==> src/rtl/fdau_pkg.sv <==
// Shared types and defaults for the FDAU frame read path.
// Default frame: 66 ADC + 3 taho/impuls + 6x32 ARINC words.
package fdau_pkg;

    localparam int          ADDR_W          = 9;
    localparam int          DATA_W          = 16;
    localparam int          FRAME_WORDS_DEF = 261;
    localparam logic [15:0] SYNC_WORD_DEF   = 16'hA55A;

    // Low/high byte phases live in the serializer, so one state covers each word kind.
    typedef enum logic [2:0] {
        ST_IDLE,
        ST_SYNC,
        ST_RD_WAIT,
        ST_DATA,
        ST_CSUM
    } readerState_e;

endpackage

==> src/rtl/fdau_word_serializer.sv <==
// Emits a loaded 16-bit word as low byte then high byte over valid/ready.
// A new word may be loaded in the same cycle the previous high byte is taken.
module fdau_word_serializer
    import fdau_pkg::*;
(
    input  logic              clock,
    input  logic              reset,
    input  logic              i_load,
    input  logic [DATA_W-1:0] i_word,
    input  logic              i_byteReady,
    output logic [7:0]        o_byteData,
    output logic              o_byteValid,
    output logic              o_hiPhase,
    output logic              o_wordTaken
);

    logic [7:0] r_byteData;
    logic [7:0] r_hiByte;
    logic       r_valid;
    logic       r_hiPhase;
    logic       w_xfer;

    assign w_xfer      = r_valid & i_byteReady;
    assign o_wordTaken = w_xfer & r_hiPhase;
    assign o_byteData  = r_byteData;
    assign o_byteValid = r_valid;
    assign o_hiPhase   = r_hiPhase;

    always_ff @(posedge clock) begin
        if (reset) begin
            r_byteData <= 8'h00;
            r_hiByte   <= 8'h00;
            r_valid    <= 1'b0;
            r_hiPhase  <= 1'b0;
        end else if (i_load) begin
            r_valid    <= 1'b1;
            r_byteData <= i_word[7:0];
            r_hiByte   <= i_word[15:8];
            r_hiPhase  <= 1'b0;
        end else if (w_xfer) begin
            if (r_hiPhase) begin
                r_valid   <= 1'b0;
                r_hiPhase <= 1'b0;
            end else begin
                r_byteData <= r_hiByte;
                r_hiPhase  <= 1'b1;
            end
        end
    end

endmodule

==> src/rtl/fdau_frame_reader.sv <==
// Reads one frame from fdau_ram per trigger and streams sync, data and checksum
// as bytes (low byte first) toward the UART/TX link.
module fdau_frame_reader
    import fdau_pkg::*;
#(
    parameter int                FRAME_WORDS = FRAME_WORDS_DEF,
    parameter logic [ADDR_W-1:0] BASE_ADDR   = '0,
    parameter int                RD_LATENCY  = 2,
    parameter logic [DATA_W-1:0] SYNC_WORD   = SYNC_WORD_DEF
) (
    input  logic              clock,
    input  logic              reset,
    input  logic              start,
    output logic [ADDR_W-1:0] rd_fdau,
    input  logic [DATA_W-1:0] q_fdau,
    output logic [7:0]        byte_data,
    output logic              byte_valid,
    input  logic              byte_ready,
    output logic              busy,
    output logic              frame_done,
    output logic              overrun
);

    localparam logic [ADDR_W-1:0] LAST_IDX = ADDR_W'(FRAME_WORDS - 1);
    localparam logic [1:0]        LAT      = 2'(RD_LATENCY);

    readerState_e      r_state;
    readerState_e      w_nextState;
    logic [ADDR_W-1:0] r_rdAddr;
    logic [ADDR_W-1:0] r_wordCnt;
    logic [DATA_W-1:0] r_word;
    logic [DATA_W-1:0] r_checksum;
    logic [1:0]        r_age;
    logic              r_frameDone;

    logic              w_load;
    logic [DATA_W-1:0] w_loadWord;
    logic              w_byteValid;
    logic              w_hiPhase;
    logic              w_wordTaken;
    logic              w_loXfer;
    logic              w_ageReached;
    logic              w_lastWord;

    assign w_loXfer     = w_byteValid & byte_ready & ~w_hiPhase;
    assign w_ageReached = (r_age == LAT);
    assign w_lastWord   = (r_wordCnt == LAST_IDX);

    always_ff @(posedge clock) begin
        if (reset) begin
            r_state <= ST_IDLE;
        end else begin
            r_state <= w_nextState;
        end
    end

    always_comb begin
        w_nextState = r_state;
        case (r_state)
            ST_IDLE:    if (start)        w_nextState = ST_SYNC;
            ST_SYNC:    if (w_wordTaken)  w_nextState = ST_RD_WAIT;
            ST_RD_WAIT: if (w_ageReached) w_nextState = ST_DATA;
            ST_DATA:    if (w_wordTaken)  w_nextState = w_lastWord ? ST_CSUM : ST_RD_WAIT;
            ST_CSUM:    if (w_wordTaken)  w_nextState = ST_IDLE;
            default:                      w_nextState = ST_IDLE;
        endcase
    end

    // The checksum word is loaded as the last data high byte goes, so it follows back-to-back.
    always_comb begin
        w_load     = 1'b0;
        w_loadWord = SYNC_WORD;
        case (r_state)
            ST_IDLE: begin
                w_load = start;
            end
            ST_RD_WAIT: begin
                w_load     = w_ageReached;
                w_loadWord = q_fdau;
            end
            ST_DATA: begin
                w_load     = w_wordTaken & w_lastWord;
                w_loadWord = r_checksum;
            end
            default: begin
                w_load = 1'b0;
            end
        endcase
    end

    assign busy       = (r_state != ST_IDLE);
    assign overrun    = start & busy;
    assign frame_done = r_frameDone;
    assign rd_fdau    = r_rdAddr;
    assign byte_valid = w_byteValid;

    // r_age counts cycles since rd_fdau last changed, saturating at the RAM latency.
    always_ff @(posedge clock) begin
        if (reset) begin
            r_rdAddr    <= BASE_ADDR;
            r_wordCnt   <= '0;
            r_word      <= '0;
            r_checksum  <= '0;
            r_age       <= 2'd0;
            r_frameDone <= 1'b0;
        end else begin
            r_frameDone <= 1'b0;
            r_age       <= w_ageReached ? r_age : r_age + 2'd1;
            case (r_state)
                ST_IDLE: begin
                    if (start) begin
                        r_checksum <= '0;
                        r_wordCnt  <= '0;
                        r_rdAddr   <= BASE_ADDR;
                        r_age      <= 2'd0;
                    end
                end
                ST_RD_WAIT: begin
                    if (w_ageReached) begin
                        r_word <= q_fdau;
                    end
                end
                ST_DATA: begin
                    if (w_loXfer) begin
                        r_checksum <= r_checksum + r_word;
                        r_rdAddr   <= r_rdAddr + 1'b1;
                        r_age      <= 2'd0;
                    end
                    if (w_wordTaken && !w_lastWord) begin
                        r_wordCnt <= r_wordCnt + 1'b1;
                    end
                end
                ST_CSUM: begin
                    if (w_wordTaken) begin
                        r_frameDone <= 1'b1;
                        r_rdAddr    <= BASE_ADDR;
                    end
                end
                default: begin
                    r_frameDone <= 1'b0;
                end
            endcase
        end
    end

    fdau_word_serializer u_serializer (
        .clock       (clock),
        .reset       (reset),
        .i_load      (w_load),
        .i_word      (w_loadWord),
        .i_byteReady (byte_ready),
        .o_byteData  (byte_data),
        .o_byteValid (w_byteValid),
        .o_hiPhase   (w_hiPhase),
        .o_wordTaken (w_wordTaken)
    );

endmodule

==> config.mk <==
export PLATFORM = asap7
export DESIGN_NAME = fdau_frame_reader
export DESIGN_NICKNAME = d
export VERILOG_FILES = /design/src/rtl/fdau_pkg.sv /design/src/rtl/fdau_word_serializer.sv /design/src/rtl/fdau_frame_reader.sv
export SDC_FILE = /design/constraint.sdc
export NUM_CORES = 1
export LEC_CHECK = 0
export ABC_AREA = 0
export BUFFER_PORTS_ARGS = -buffer_cell BUFx2_ASAP7_75t_R
export CAP_MARGIN = 20
export CORE_ASPECT_RATIO = 1.5
export CORE_MARGIN = 0.75
export CORE_UTILIZATION = 40
export CORNER = BC
export DETAILED_ROUTE_END_ITERATION = 10
export GPL_TIMING_DRIVEN = 0
export PLACE_DENSITY = 0.7
export SLEW_MARGIN = 40
export SYNTH_ARGS = -nofsm -noshare
export SYNTH_HDL_FRONTEND = slang
export SYNTH_SLANG_ARGS = --single-unit
==> constraint.sdc <==
# times in ps, capacitances in fF
create_clock -name clock -period 250 [get_ports clock]
set_input_delay 37.5 -clock clock [delete_from_list [all_inputs] [get_ports clock]]
set_output_delay 37.5 -clock clock [all_outputs]
set_load 0.5 [all_outputs]
==> results of run 1 <==
## routing by layer
metal	global-route usage [%]	wire, microns
M5	2.34	32
M2	16.1	494
M4	1.54	96
M7	0	0
M6	0	0
M3	20.2	831
## through the flow
step | setup WS (ps) | cell area [sq um] | utilization, % | total power, mW
2_1_floorplan | 13.9 | 67.4 | - | 1.15
4_1_cts | 5.11 | 75.6 | 45.6 | 1.61
3_5_place_dp | 2.91 | 73.6 | 44.4 | 1.26
3_3_place_gp | 4.37 | 73.6 | 44.4 | 1.25
6_report | 8.60 | 75.8 | 45.7 | 1.61
5_1_grt | 1.91 | 75.8 | 45.7 | 1.65
## cells in the final DEF (no fill, tap or decap), types with 23 or more instances in the layout
master	n
INVx1	68
BUFx2	58
DFFHQNx1	73
AOI21x1	23
AO21x1	29
OA211x2	36
NAND2x1	55
## cell usage after synthesis (18+ instances only)
cell      number  area (sq um)
AND3x1        21          1.84
OA211x2       36          4.20
INVx1         68          2.97
XOR2x2        18          2.89
NAND2x1       55          4.81
DFFHQNx1      74          21.6
AO21x1        29          2.54
OA21x2        21          2.14
OR3x1         21          1.84
BUFx2         18          1.31
AOI21x1       23          2.68
AND2x2        21          1.84
## kinds of logic after synthesis
| group | count (synthesis) | synth area share, % |
|---|---|---|
| AOI/OAI and AO/OA | 156 | 26.8 |
| DFF | 74 | 32.0 |
| adders and majority gates | 10 | 2.06 |
| buffers and inverters | 101 | 8.44 |
| xor gates and xnor gates | 25 | 6.02 |
| and+or+nand+nor | 177 | 24.6 |
## layout make-up
| cell class | instances | area, sq um | area share, % |
|---|---|---|---|
| Multi-Input combinational cell | 368 | 40.1 | 52.9 |
| Inverter | 70 | 3.09 | 4.08 |
| Timing Repair Buffer | 41 | 3.02 | 3.98 |
| Buffer | 31 | 2.60 | 3.42 |
| Sequential cell | 74 | 21.6 | 28.5 |
| Tap cell | 116 | 3.38 | 4.46 |
| Clock buffer | 14 | 2.01 | 2.65 |
## power by group
part	internal, mW	switching (mW)	leakage [nW]	total (mW)
clock network	0.207	0.158	1.73	0.365
registers	0.567	0.0502	12.2	0.617
logic	0.311	0.314	35.3	0.624
## flip-flops by register name, summed over array words and instances, names as in the netlist
signal	count
u_serializer.r_hiByte	8
rd_fdau	9
u_serializer.o_byteValid	1
u_serializer.o_byteData	8
r_age	2
r_wordCnt	9
r_checksum	16
u_serializer.o_hiPhase	1
frame_done	1
r_word	16
r_state	3
## worst min-delay path by stage
| stage | slack [ps] | to |
|---|---|---|
| after floorplan | 40 | r_checksum[1]$_SDFFE_PP0P_ |
| after global placement | 42 | r_checksum[1]$_SDFFE_PP0P_ |
| after detailed placement | 43 | r_checksum[1]$_SDFFE_PP0P_ |
| after CTS | 9 | frame_done$_SDFF_PP0_ |
| after global routing | 8 | r_word[3]$_SDFFE_PP0P_ |
| final | 10 | r_word[10]$_SDFFE_PP0P_ |
## timing repair
action	CTS	global route
endpoints found under the setup margin	0	1
gates resized for setup	0	1
setup buffers	0	2
## worst max-delay path: cells and delay by family, from the launching register on
family,cells,cell delay [ps]
adder cells (fa/ha/maj),3,71
AO/OA/AOI/OAI,4,70
AND/OR/NAND/NOR,2,41
flip-flops,1,49
==> impl_metrics.ini, run 1 <==
[placement]
io_buffers = 39
gp_congestion = 0.558
place_inst = 698
dp_hpwl_microns = 1140

[synthesis]
yosys_warnings = 1
netlist_instances = 543
yosysSeqAreaShare_pct = 32.0
async_flop_share_pct = 0
syn_avg_cell_area_sq_um = 0.124
yosysUniqueCellTypes = 44
synthFlopType = DFFHQNx1
synthesis.nets = 564
synth_area_sq_um = 67.4
ys_ff_latch = 74

[timing]
relSlewSlack_pct = 83.3
hold_viol = 0
slew_violations = 0
setup_viol = 0
whs_ps = 10.1
period_minus_slack_ps = 241
setup-tns-final_ps = 0
fmax_ghz = 4.14
finalCritPeriodShare_pct = 96.6
skew_ps = 3.12
tightestPinTransition_ps = 53.4
rsz0062_at_grt = no

[power]
powerDensity_nw_per_um2 = 21200
ir_drop_mv = 7.61
p_leak_nw = 49.2

[clock_network]
holdBufCountCts = 0
cts_max_level = 3
cts_tree = built
cts_root_buf = BUFx4
clkSlewWorstSetupHoldPaths_ps = 17
worstSkewPairLatency_ps = 48
cts_buffers = 9
clock_path_buffers = 2
clock_sinks = 74

[critical_path]
cp_data_arrival_time_ps = 281
startpoint_type = flop
reg2reg_slack_ps = 9
critPathMaxStageDelay_ps = 49
cp-startpoint = r_word[0]$_SDFFE_PP0P_
cpMostUsedCell = MAJx2
r2r_cells = 9
crit_chain = NOR2x1 -> FAx1 -> MAJx2 -> MAJx2 -> OA21x2 -> OA211x2 -> OR4x1 -> AOI21x1 -> AO21x1
reg2reg_to = r_checksum[12]$_SDFFE_PP0P_
cp-endpoint = r_checksum[12]$_SDFFE_PP0P_
cp_max_fo = 4
endpoint_kind = flop
worst-setup-path-type = flop to flop
slowest_stage = DFFHQNx2
reg2reg_from = r_word[0]$_SDFFE_PP0P_
cp_data_required_time_ps = 290

[finish]
num-fill-cells = 843
n_antenna_cell = 0
area_delta_synth_final_pct = 12.5
nets = 616
drive_gt1_share_pct = 38.6
instances_no_fill = 714

[grt]
grtUsageTotal_pct = 8.41
grt_overflow_total = 0
grt_start_max_net_pins = 12
grt_pass1_wl_microns = 2280
grt_pass1_vias = 4732

[status]
status = finished clean

[routing]
drc = 0
vias_per_cell = 6.93
drt_first_pass_iters = 4
ant_nets = 0
drt_wl_total_microns = 1450
drtIter0Drc = 115
vias = 4947
wl_per_cell_microns = 2.04

[floorplan]
row_count = 58
initial_utilization_pct = 40.6
core_sq_um = 166
dieWidth_microns = 12.1
io-pin-count = 41
die-area_sq_um = 210
die_h_microns = 17.4

[worst_hold_path]
hp-class = input pin to flop
min_path_cells = 2
min-delay-start = q_fdau[10]

[run]
maxCapViolations = 0
No activity file was read; power rests on OpenSTA's default activity.
==> run 2: changes to the inputs <==
==> constraint.sdc (replaced) <==
# times in ps, capacitances in fF
create_clock -name clock -period 250 [get_ports clock]
set_input_delay 0 -clock clock [delete_from_list [all_inputs] [get_ports clock]]
set_output_delay 0 -clock clock [all_outputs]
set_load 0.5 [all_outputs]
==> run 2 against run 1 <==
Against the previous run: first-iteration DRC count down 27%; final cell count up 7.7%; count of clock-buffer cells in the layout unchanged; total power up 1.4%; design area up 5.3%; clock skew about the same; die area unchanged; clock power about the same; non-clock buffer count up 55; fmax down 0.12%; global-route usage up 0.23 points; largest power group unchanged; highest routed layer unchanged.
==> impl_metrics.ini, run 2 (synthesis gave the netlist of run 1 again) <==
[floorplan]
dieWidth_microns = 12.1
initial_utilization_pct = 40.6
die_h_microns = 17.4
core_sq_um = 166
row_count = 58
die-area_sq_um = 210
io-pin-count = 41

[grt]
grt_pass1_vias = 5030
grtUsageTotal_pct = 8.64
grt_overflow_total = 0
grt_start_max_net_pins = 12
grt_pass1_wl_microns = 2360

[routing]
drtIter0Drc = 84
vias = 5196
ant_nets = 0
vias_per_cell = 6.76
wl_per_cell_microns = 1.93
drc = 0
drt_first_pass_iters = 4
drt_wl_total_microns = 1490

[worst_hold_path]
min-delay-start = reset
hp-class = input pin to flop

[finish]
final_common_cell = BUFx2
instances_no_fill = 769
stdcell_area_sq_um = 79.8
n_antenna_cell = 0
nets = 671
drive_gt1_share_pct = 43.8
final_cell_mix = BUFx2, DFFHQNx1, INVx1, NAND2x1, OA211x2
area_delta_synth_final_pct = 18.5
largest_registers = r_checksum x16, r_word x16

[timing]
slew_violations = 0
relSlewSlack_pct = 83.4
rsz0062_at_grt = no
hold_viol = 0
fmax_ghz = 4.14
setup_viol = 0
skew_ps = 3.13
setup-tns-final_ps = 0
finalCritPeriodShare_pct = 96.7
tightestPinTransition_ps = 53.1
period_minus_slack_ps = 242
whs_ps = 1.35

[power]
power.total_mw = 1.63
p_leak_nw = 52.1
powerDensity_nw_per_um2 = 20400
ir_drop_mv = 7.59

[critical_path]
cp_data_required_time_ps = 290
startpoint_type = flop
cpMostUsedCell = MAJx2
cp_max_fo = 4
critical_path_buf_inv_count = 0
cp-startpoint = r_word[0]$_SDFFE_PP0P_
path_delay_family = adder cells
worst-setup-path-type = flop to flop
endpoint_kind = flop
critPathMaxStageDelay_ps = 49
slowest_stage = DFFHQNx2
reg2reg_from = r_word[0]$_SDFFE_PP0P_
crit_chain = NOR2x1 -> FAx1 -> MAJx2 -> MAJx2 -> OA21x2 -> OA211x2 -> OR4x1 -> AOI21x1 -> AO21x1
cp_data_arrival_time_ps = 281

[placement]
io_buffers = 39
gp_congestion = 0.558
place_inst = 698
placed_area_sq_um = 73.6
dp_hpwl_microns = 1140

[status]
status = finished clean

[clock_network]
cts_max_level = 3
cts_buffers = 9
cts_root_buf = BUFx4
cts_tree = built
worstSkewPairLatency_ps = 48
clkSlewWorstSetupHoldPaths_ps = 18
clock_path_buffers = 2
clock_sinks = 74

[run]
maxCapViolations = 0
run 2: changes by cell type in the layout (fill, tap and decap cells not counted), sizes merged:
cell and delta:
BUF +55
run 2: worst paths after layout:
kind,end,slack [ps],depth (start not counted)
max,r_checksum[12]$_SDFFE_PP0P_,8,9
min,r_wordCnt[5]$_SDFFE_PP0P_,1,4
max reg2reg,r_checksum[12]$_SDFFE_PP0P_,8,9
min reg2reg,r_age[0]$_SDFF_PP0_,43,1
run 2: metrics by stage:
| stage | utilization (%) | worst slack [ps] |
|---|---|---|
| detailed placement | 44.4 | 2.91 |
| finish | 48.1 | 8.31 |
| global route | 48.1 | 1.91 |
| CTS | 48.0 | 5.11 |
| floorplan | - | 13.9 |
| global placement | 44.4 | 4.37 |
run 2: layout make-up:
| class | count | area [sq um] |
|---|---|---|
| fillers | 847 | 85.9 |
| multi-input cells | 368 | 40.1 |
| flip-flops and latches | 74 | 21.6 |
| repair buffers | 96 | 7.03 |
| well taps | 116 | 3.38 |
| inverters | 70 | 3.09 |
| plain buffers | 31 | 2.60 |
| clock buffers | 14 | 2.01 |
run 2: power breakdown:
part           switching (mW)  internal, mW  leakage, nW
clock                   0.158         0.207         1.73
combinational           0.319         0.327         38.2
sequential             0.0504         0.567         12.2
total                   0.527          1.10         52.1
run 2: timing repair:
item | 4_1_cts | 5_1_grt
hold buffers | 55 | 0
endpoints found under the hold margin | 47 | 0
resized for setup | 0 | 1
setup buffers | 0 | 2
endpoints found under the setup margin | 0 | 1
run 2: tightest hold or removal path, cell delays in order:
cell     delay, ps
BUFx2           10
BUFx2           15
BUFx2           26
AOI21x1          9
run 2: metal layers:
metal / track usage (%) / share of wire (%) / wire length [microns] / up-vias
M3: 21.1 / 58 / 858 / 240
M4: 1.43 / 6.3 / 93 / 28
M1: - / - / - / 2083
M5: 2.22 / 1.9 / 28 / 0
M6: 0 / 0 / 0 / 0
M7: 0 / 0 / 0 / -
M2: 16.4 / 34 / 506 / 2845
==> run 3: changes to the inputs <==
- ABC_AREA: 0 -> 1
==> run 3 against run 2 <==
Against the previous run: first-iteration DRC count decreased by 1.2%; via count about the same; count of clock-buffer cells in the layout decreased by 2; wire length increased by 0.81%; synthesized cell count increased by 9.6%; sequential power decreased by 14%; total power decreased by 16%; register-to-register slack got worse by 2 ps; global-route usage about the same; critical endpoint is now u_serializer.o_byteData[6]$_SDFFE_PP0P_; largest cell class unchanged.
==> impl_metrics.ini, run 3 <==
[floorplan]
row_count = 60
die-area_sq_um = 223
io-pin-count = 41
die_h_microns = 17.9
core_sq_um = 177
dieWidth_microns = 12.4
initial_utilization_pct = 40.6

[synthesis]
netlist_instances = 595
yosys_warnings = 1
synthesis.nets = 616
ys_ff_latch = 74
async_flop_share_pct = 0
yosysUniqueCellTypes = 37
netlist.area_leader.share_pct = 30.1
yosysSeqAreaShare_pct = 30.1
syn_avg_cell_area_sq_um = 0.121
synth.area.top_cells = DFFHQNx1, AOI21x1, NAND2x1
synthTopCellsByCount = INVx1, DFFHQNx1, NAND2x1, NOR2x1, AOI21x1
synth_area_sq_um = 71.8
synthFlopType = DFFHQNx1
yosysMostFrequentCell = INVx1
synth_largest_area_cell = DFFHQNx1

[status]
status = finished clean

[timing]
whs_ps = 0.976
setup_viol = 0
timing.final.ws_setup_ps = 6.58
slew_violations = 0
skew_ps = 3.42
rsz0062_at_grt = no
fmax_ghz = 4.11
setup-tns-final_ps = 0
tightestPinTransition_ps = 69.9
relSlewSlack_pct = 78.1
finalCritPeriodShare_pct = 97.4
period_minus_slack_ps = 243
hold_viol = 0

[worst_hold_path]
min_to = r_word[1]$_SDFFE_PP0P_
min_path_cells = 5
min-delay-start = q_fdau[1]
hp-class = input pin to flop

[critical_path]
reg2reg_to = u_serializer.o_byteData[6]$_SDFFE_PP0P_
reg2reg_from = r_state[2]$_SDFFE_PP0P_
startpoint_type = flop
reg2reg_slack_ps = 7
cp_data_arrival_time_ps = 280
worst-setup-path-type = flop to flop
cp_data_required_time_ps = 286
endpoint_kind = flop
cp_max_fo = 10
r2r_cells = 9

[finish]
regArea_sq_um = 21.6
num-fill-cells = 874
area_delta_synth_final_pct = 16.8
final_core_util_pct = 47.4
drive_gt1_share_pct = 33.2
nets = 714
largest_registers = r_checksum x16, r_word x16
final_common_cell = BUFx2
n_antenna_cell = 0
multi_input_area_sq_um = 44.0
final_cell_mix = BUFx2, INVx1, DFFHQNx1, NAND2x1, NOR2x1

[grt]
grt_overflow_total = 0
grt_start_max_net_pins = 14
grtUsageTotal_pct = 8.64
grt_pass1_wl_microns = 2430
grt_pass1_vias = 5208

[clock_network]
cts_resized = 0
holdBufCountCts = 47
postCtsSetupBuffers = 0
clock_path_buffers = 2
cts_root_buf = BUFx4
clkSlewWorstSetupHoldPaths_ps = 20
worstSkewPairLatency_ps = 49
cts_tree = built
clock_sinks = 74
cts_buffers = 9
cts_max_level = 3

[routing]
wl_m3_microns = 895
wl_per_cell_microns = 1.83
drt_wl_total_microns = 1500
vias_per_cell = 6.35
wl_m2_microns = 488
drt_first_pass_iters = 4
drc = 0
drtIter0Drc = 83
ant_nets = 0
wl_m4_microns = 75
vias = 5193

[power]
clockPowerShare_pct = 28.5
combinationalPowerShare_pct = 32.4
intPower_mw = 0.893
p_sw_share_pct = 34.5
p_leak_nw = 52.4
p_seq_share_pct = 39.1
ir_drop_mv = 4.42
switchingPower_mw = 0.470
powerDensity_nw_per_um2 = 16300

[placement]
dp_hpwl_microns = 1210
gp_congestion = 0.568
dp_slack_ps = 13.2
io_buffers = 39

[run]
maxCapViolations = 0
run 3: cell types whose count changed in the layout (fill, tap and decap cells not counted), sizes merged, moves of 10 or more:
cell	before	now
OR2	17	3
AO21	29	19
INV	70	99
NAND2	55	69
OA21	21	33
OR3	23	1
BUF	141	120
NOR2	12	62
AOI21	23	56
OA211	36	3
OAI21	15	40
AO221	18	0
run 3: metrics by stage:
stage	cells	power [mW]	instance area, sq um
final	818	1.36	83.8
after global routing	818	1.40	83.8
after CTS	817	1.36	83.8
after detailed placement	754	0.975	78.1
after global placement	754	0.971	78.1
after floorplan	595	0.905	71.8
run 3: layout make-up:
class	count	area share, %
plain buffers	21	2.28
clock buffers	12	2.28
clock inverters	4	0.383
inverters	95	5.10
multi-input cells	405	52.5
flip-flops and latches	74	25.7
well taps	120	4.17
repair buffers	87	7.57
run 3: worst max-delay path: stages (launching register included):
cell and delay (ps):
DFFHQNx1 51, BUFx6f 23, AND3x4 25, NAND2x2 20
OAI21x1 20, AOI21x1 21, NAND2x2 24, INVx5 18
NAND2x1 11, AOI21x1 9
run 3: logic make-up (layout without fill, tap and decap cells):
group / after synthesis / count (layout) / share of synthesized area, %
flops: 74 / 74 / 30.1
simple gates: 189 / 189 / 25.0
compound gates: 187 / 187 / 29.9
xor+xnor: 24 / 24 / 5.36
buf+inv: 116 / 219 / 8.61
fa+ha+maj: 5 / 5 / 1.02
run 3: how the worst max path moves through the flow:
stage | startpoint | depth (start not counted) | to
finish | r_state[2]$_SDFFE_PP0P_ | 9 | u_serializer.o_byteData[6]$_SDFFE_PP0P_
global route | r_state[2]$_SDFFE_PP0P_ | 9 | u_serializer.o_byteData[0]$_SDFFE_PP0P_
CTS | r_state[2]$_SDFFE_PP0P_ | 9 | u_serializer.o_byteData[1]$_SDFFE_PP0P_
detailed placement | r_state[2]$_SDFFE_PP0P_ | 9 | u_serializer.o_byteData[6]$_SDFFE_PP0P_
global placement | r_state[2]$_SDFFE_PP0P_ | 9 | u_serializer.o_byteData[7]$_SDFFE_PP0P_
floorplan | r_state[2]$_SDFFE_PP0P_ | 9 | u_serializer.o_byteData[0]$_SDFFE_PP0P_
run 3: power groups by stage:
| stage | registers (mW) | clock network, mW | logic [mW] |
|---|---|---|---|
| global route | 0.535 | 0.405 | 0.459 |
| global placement | 0.550 | 0 | 0.421 |
| finish | 0.533 | 0.389 | 0.441 |
| CTS | 0.533 | 0.390 | 0.442 |
| floorplan | 0.549 | 0 | 0.356 |
| detailed placement | 0.551 | 0 | 0.424 |
run 3: metal layers:
metal | track usage, % | share of wire [%] | vias to the layer above
M7 | 0 | 0 | -
M6 | 0 | 0 | 0
M5 | 2.20 | 2.6 | 0
M4 | 1.79 | 5.0 | 47
M3 | 21.1 | 60 | 189
M2 | 16.0 | 33 | 2821
M1 | - | - | 2136
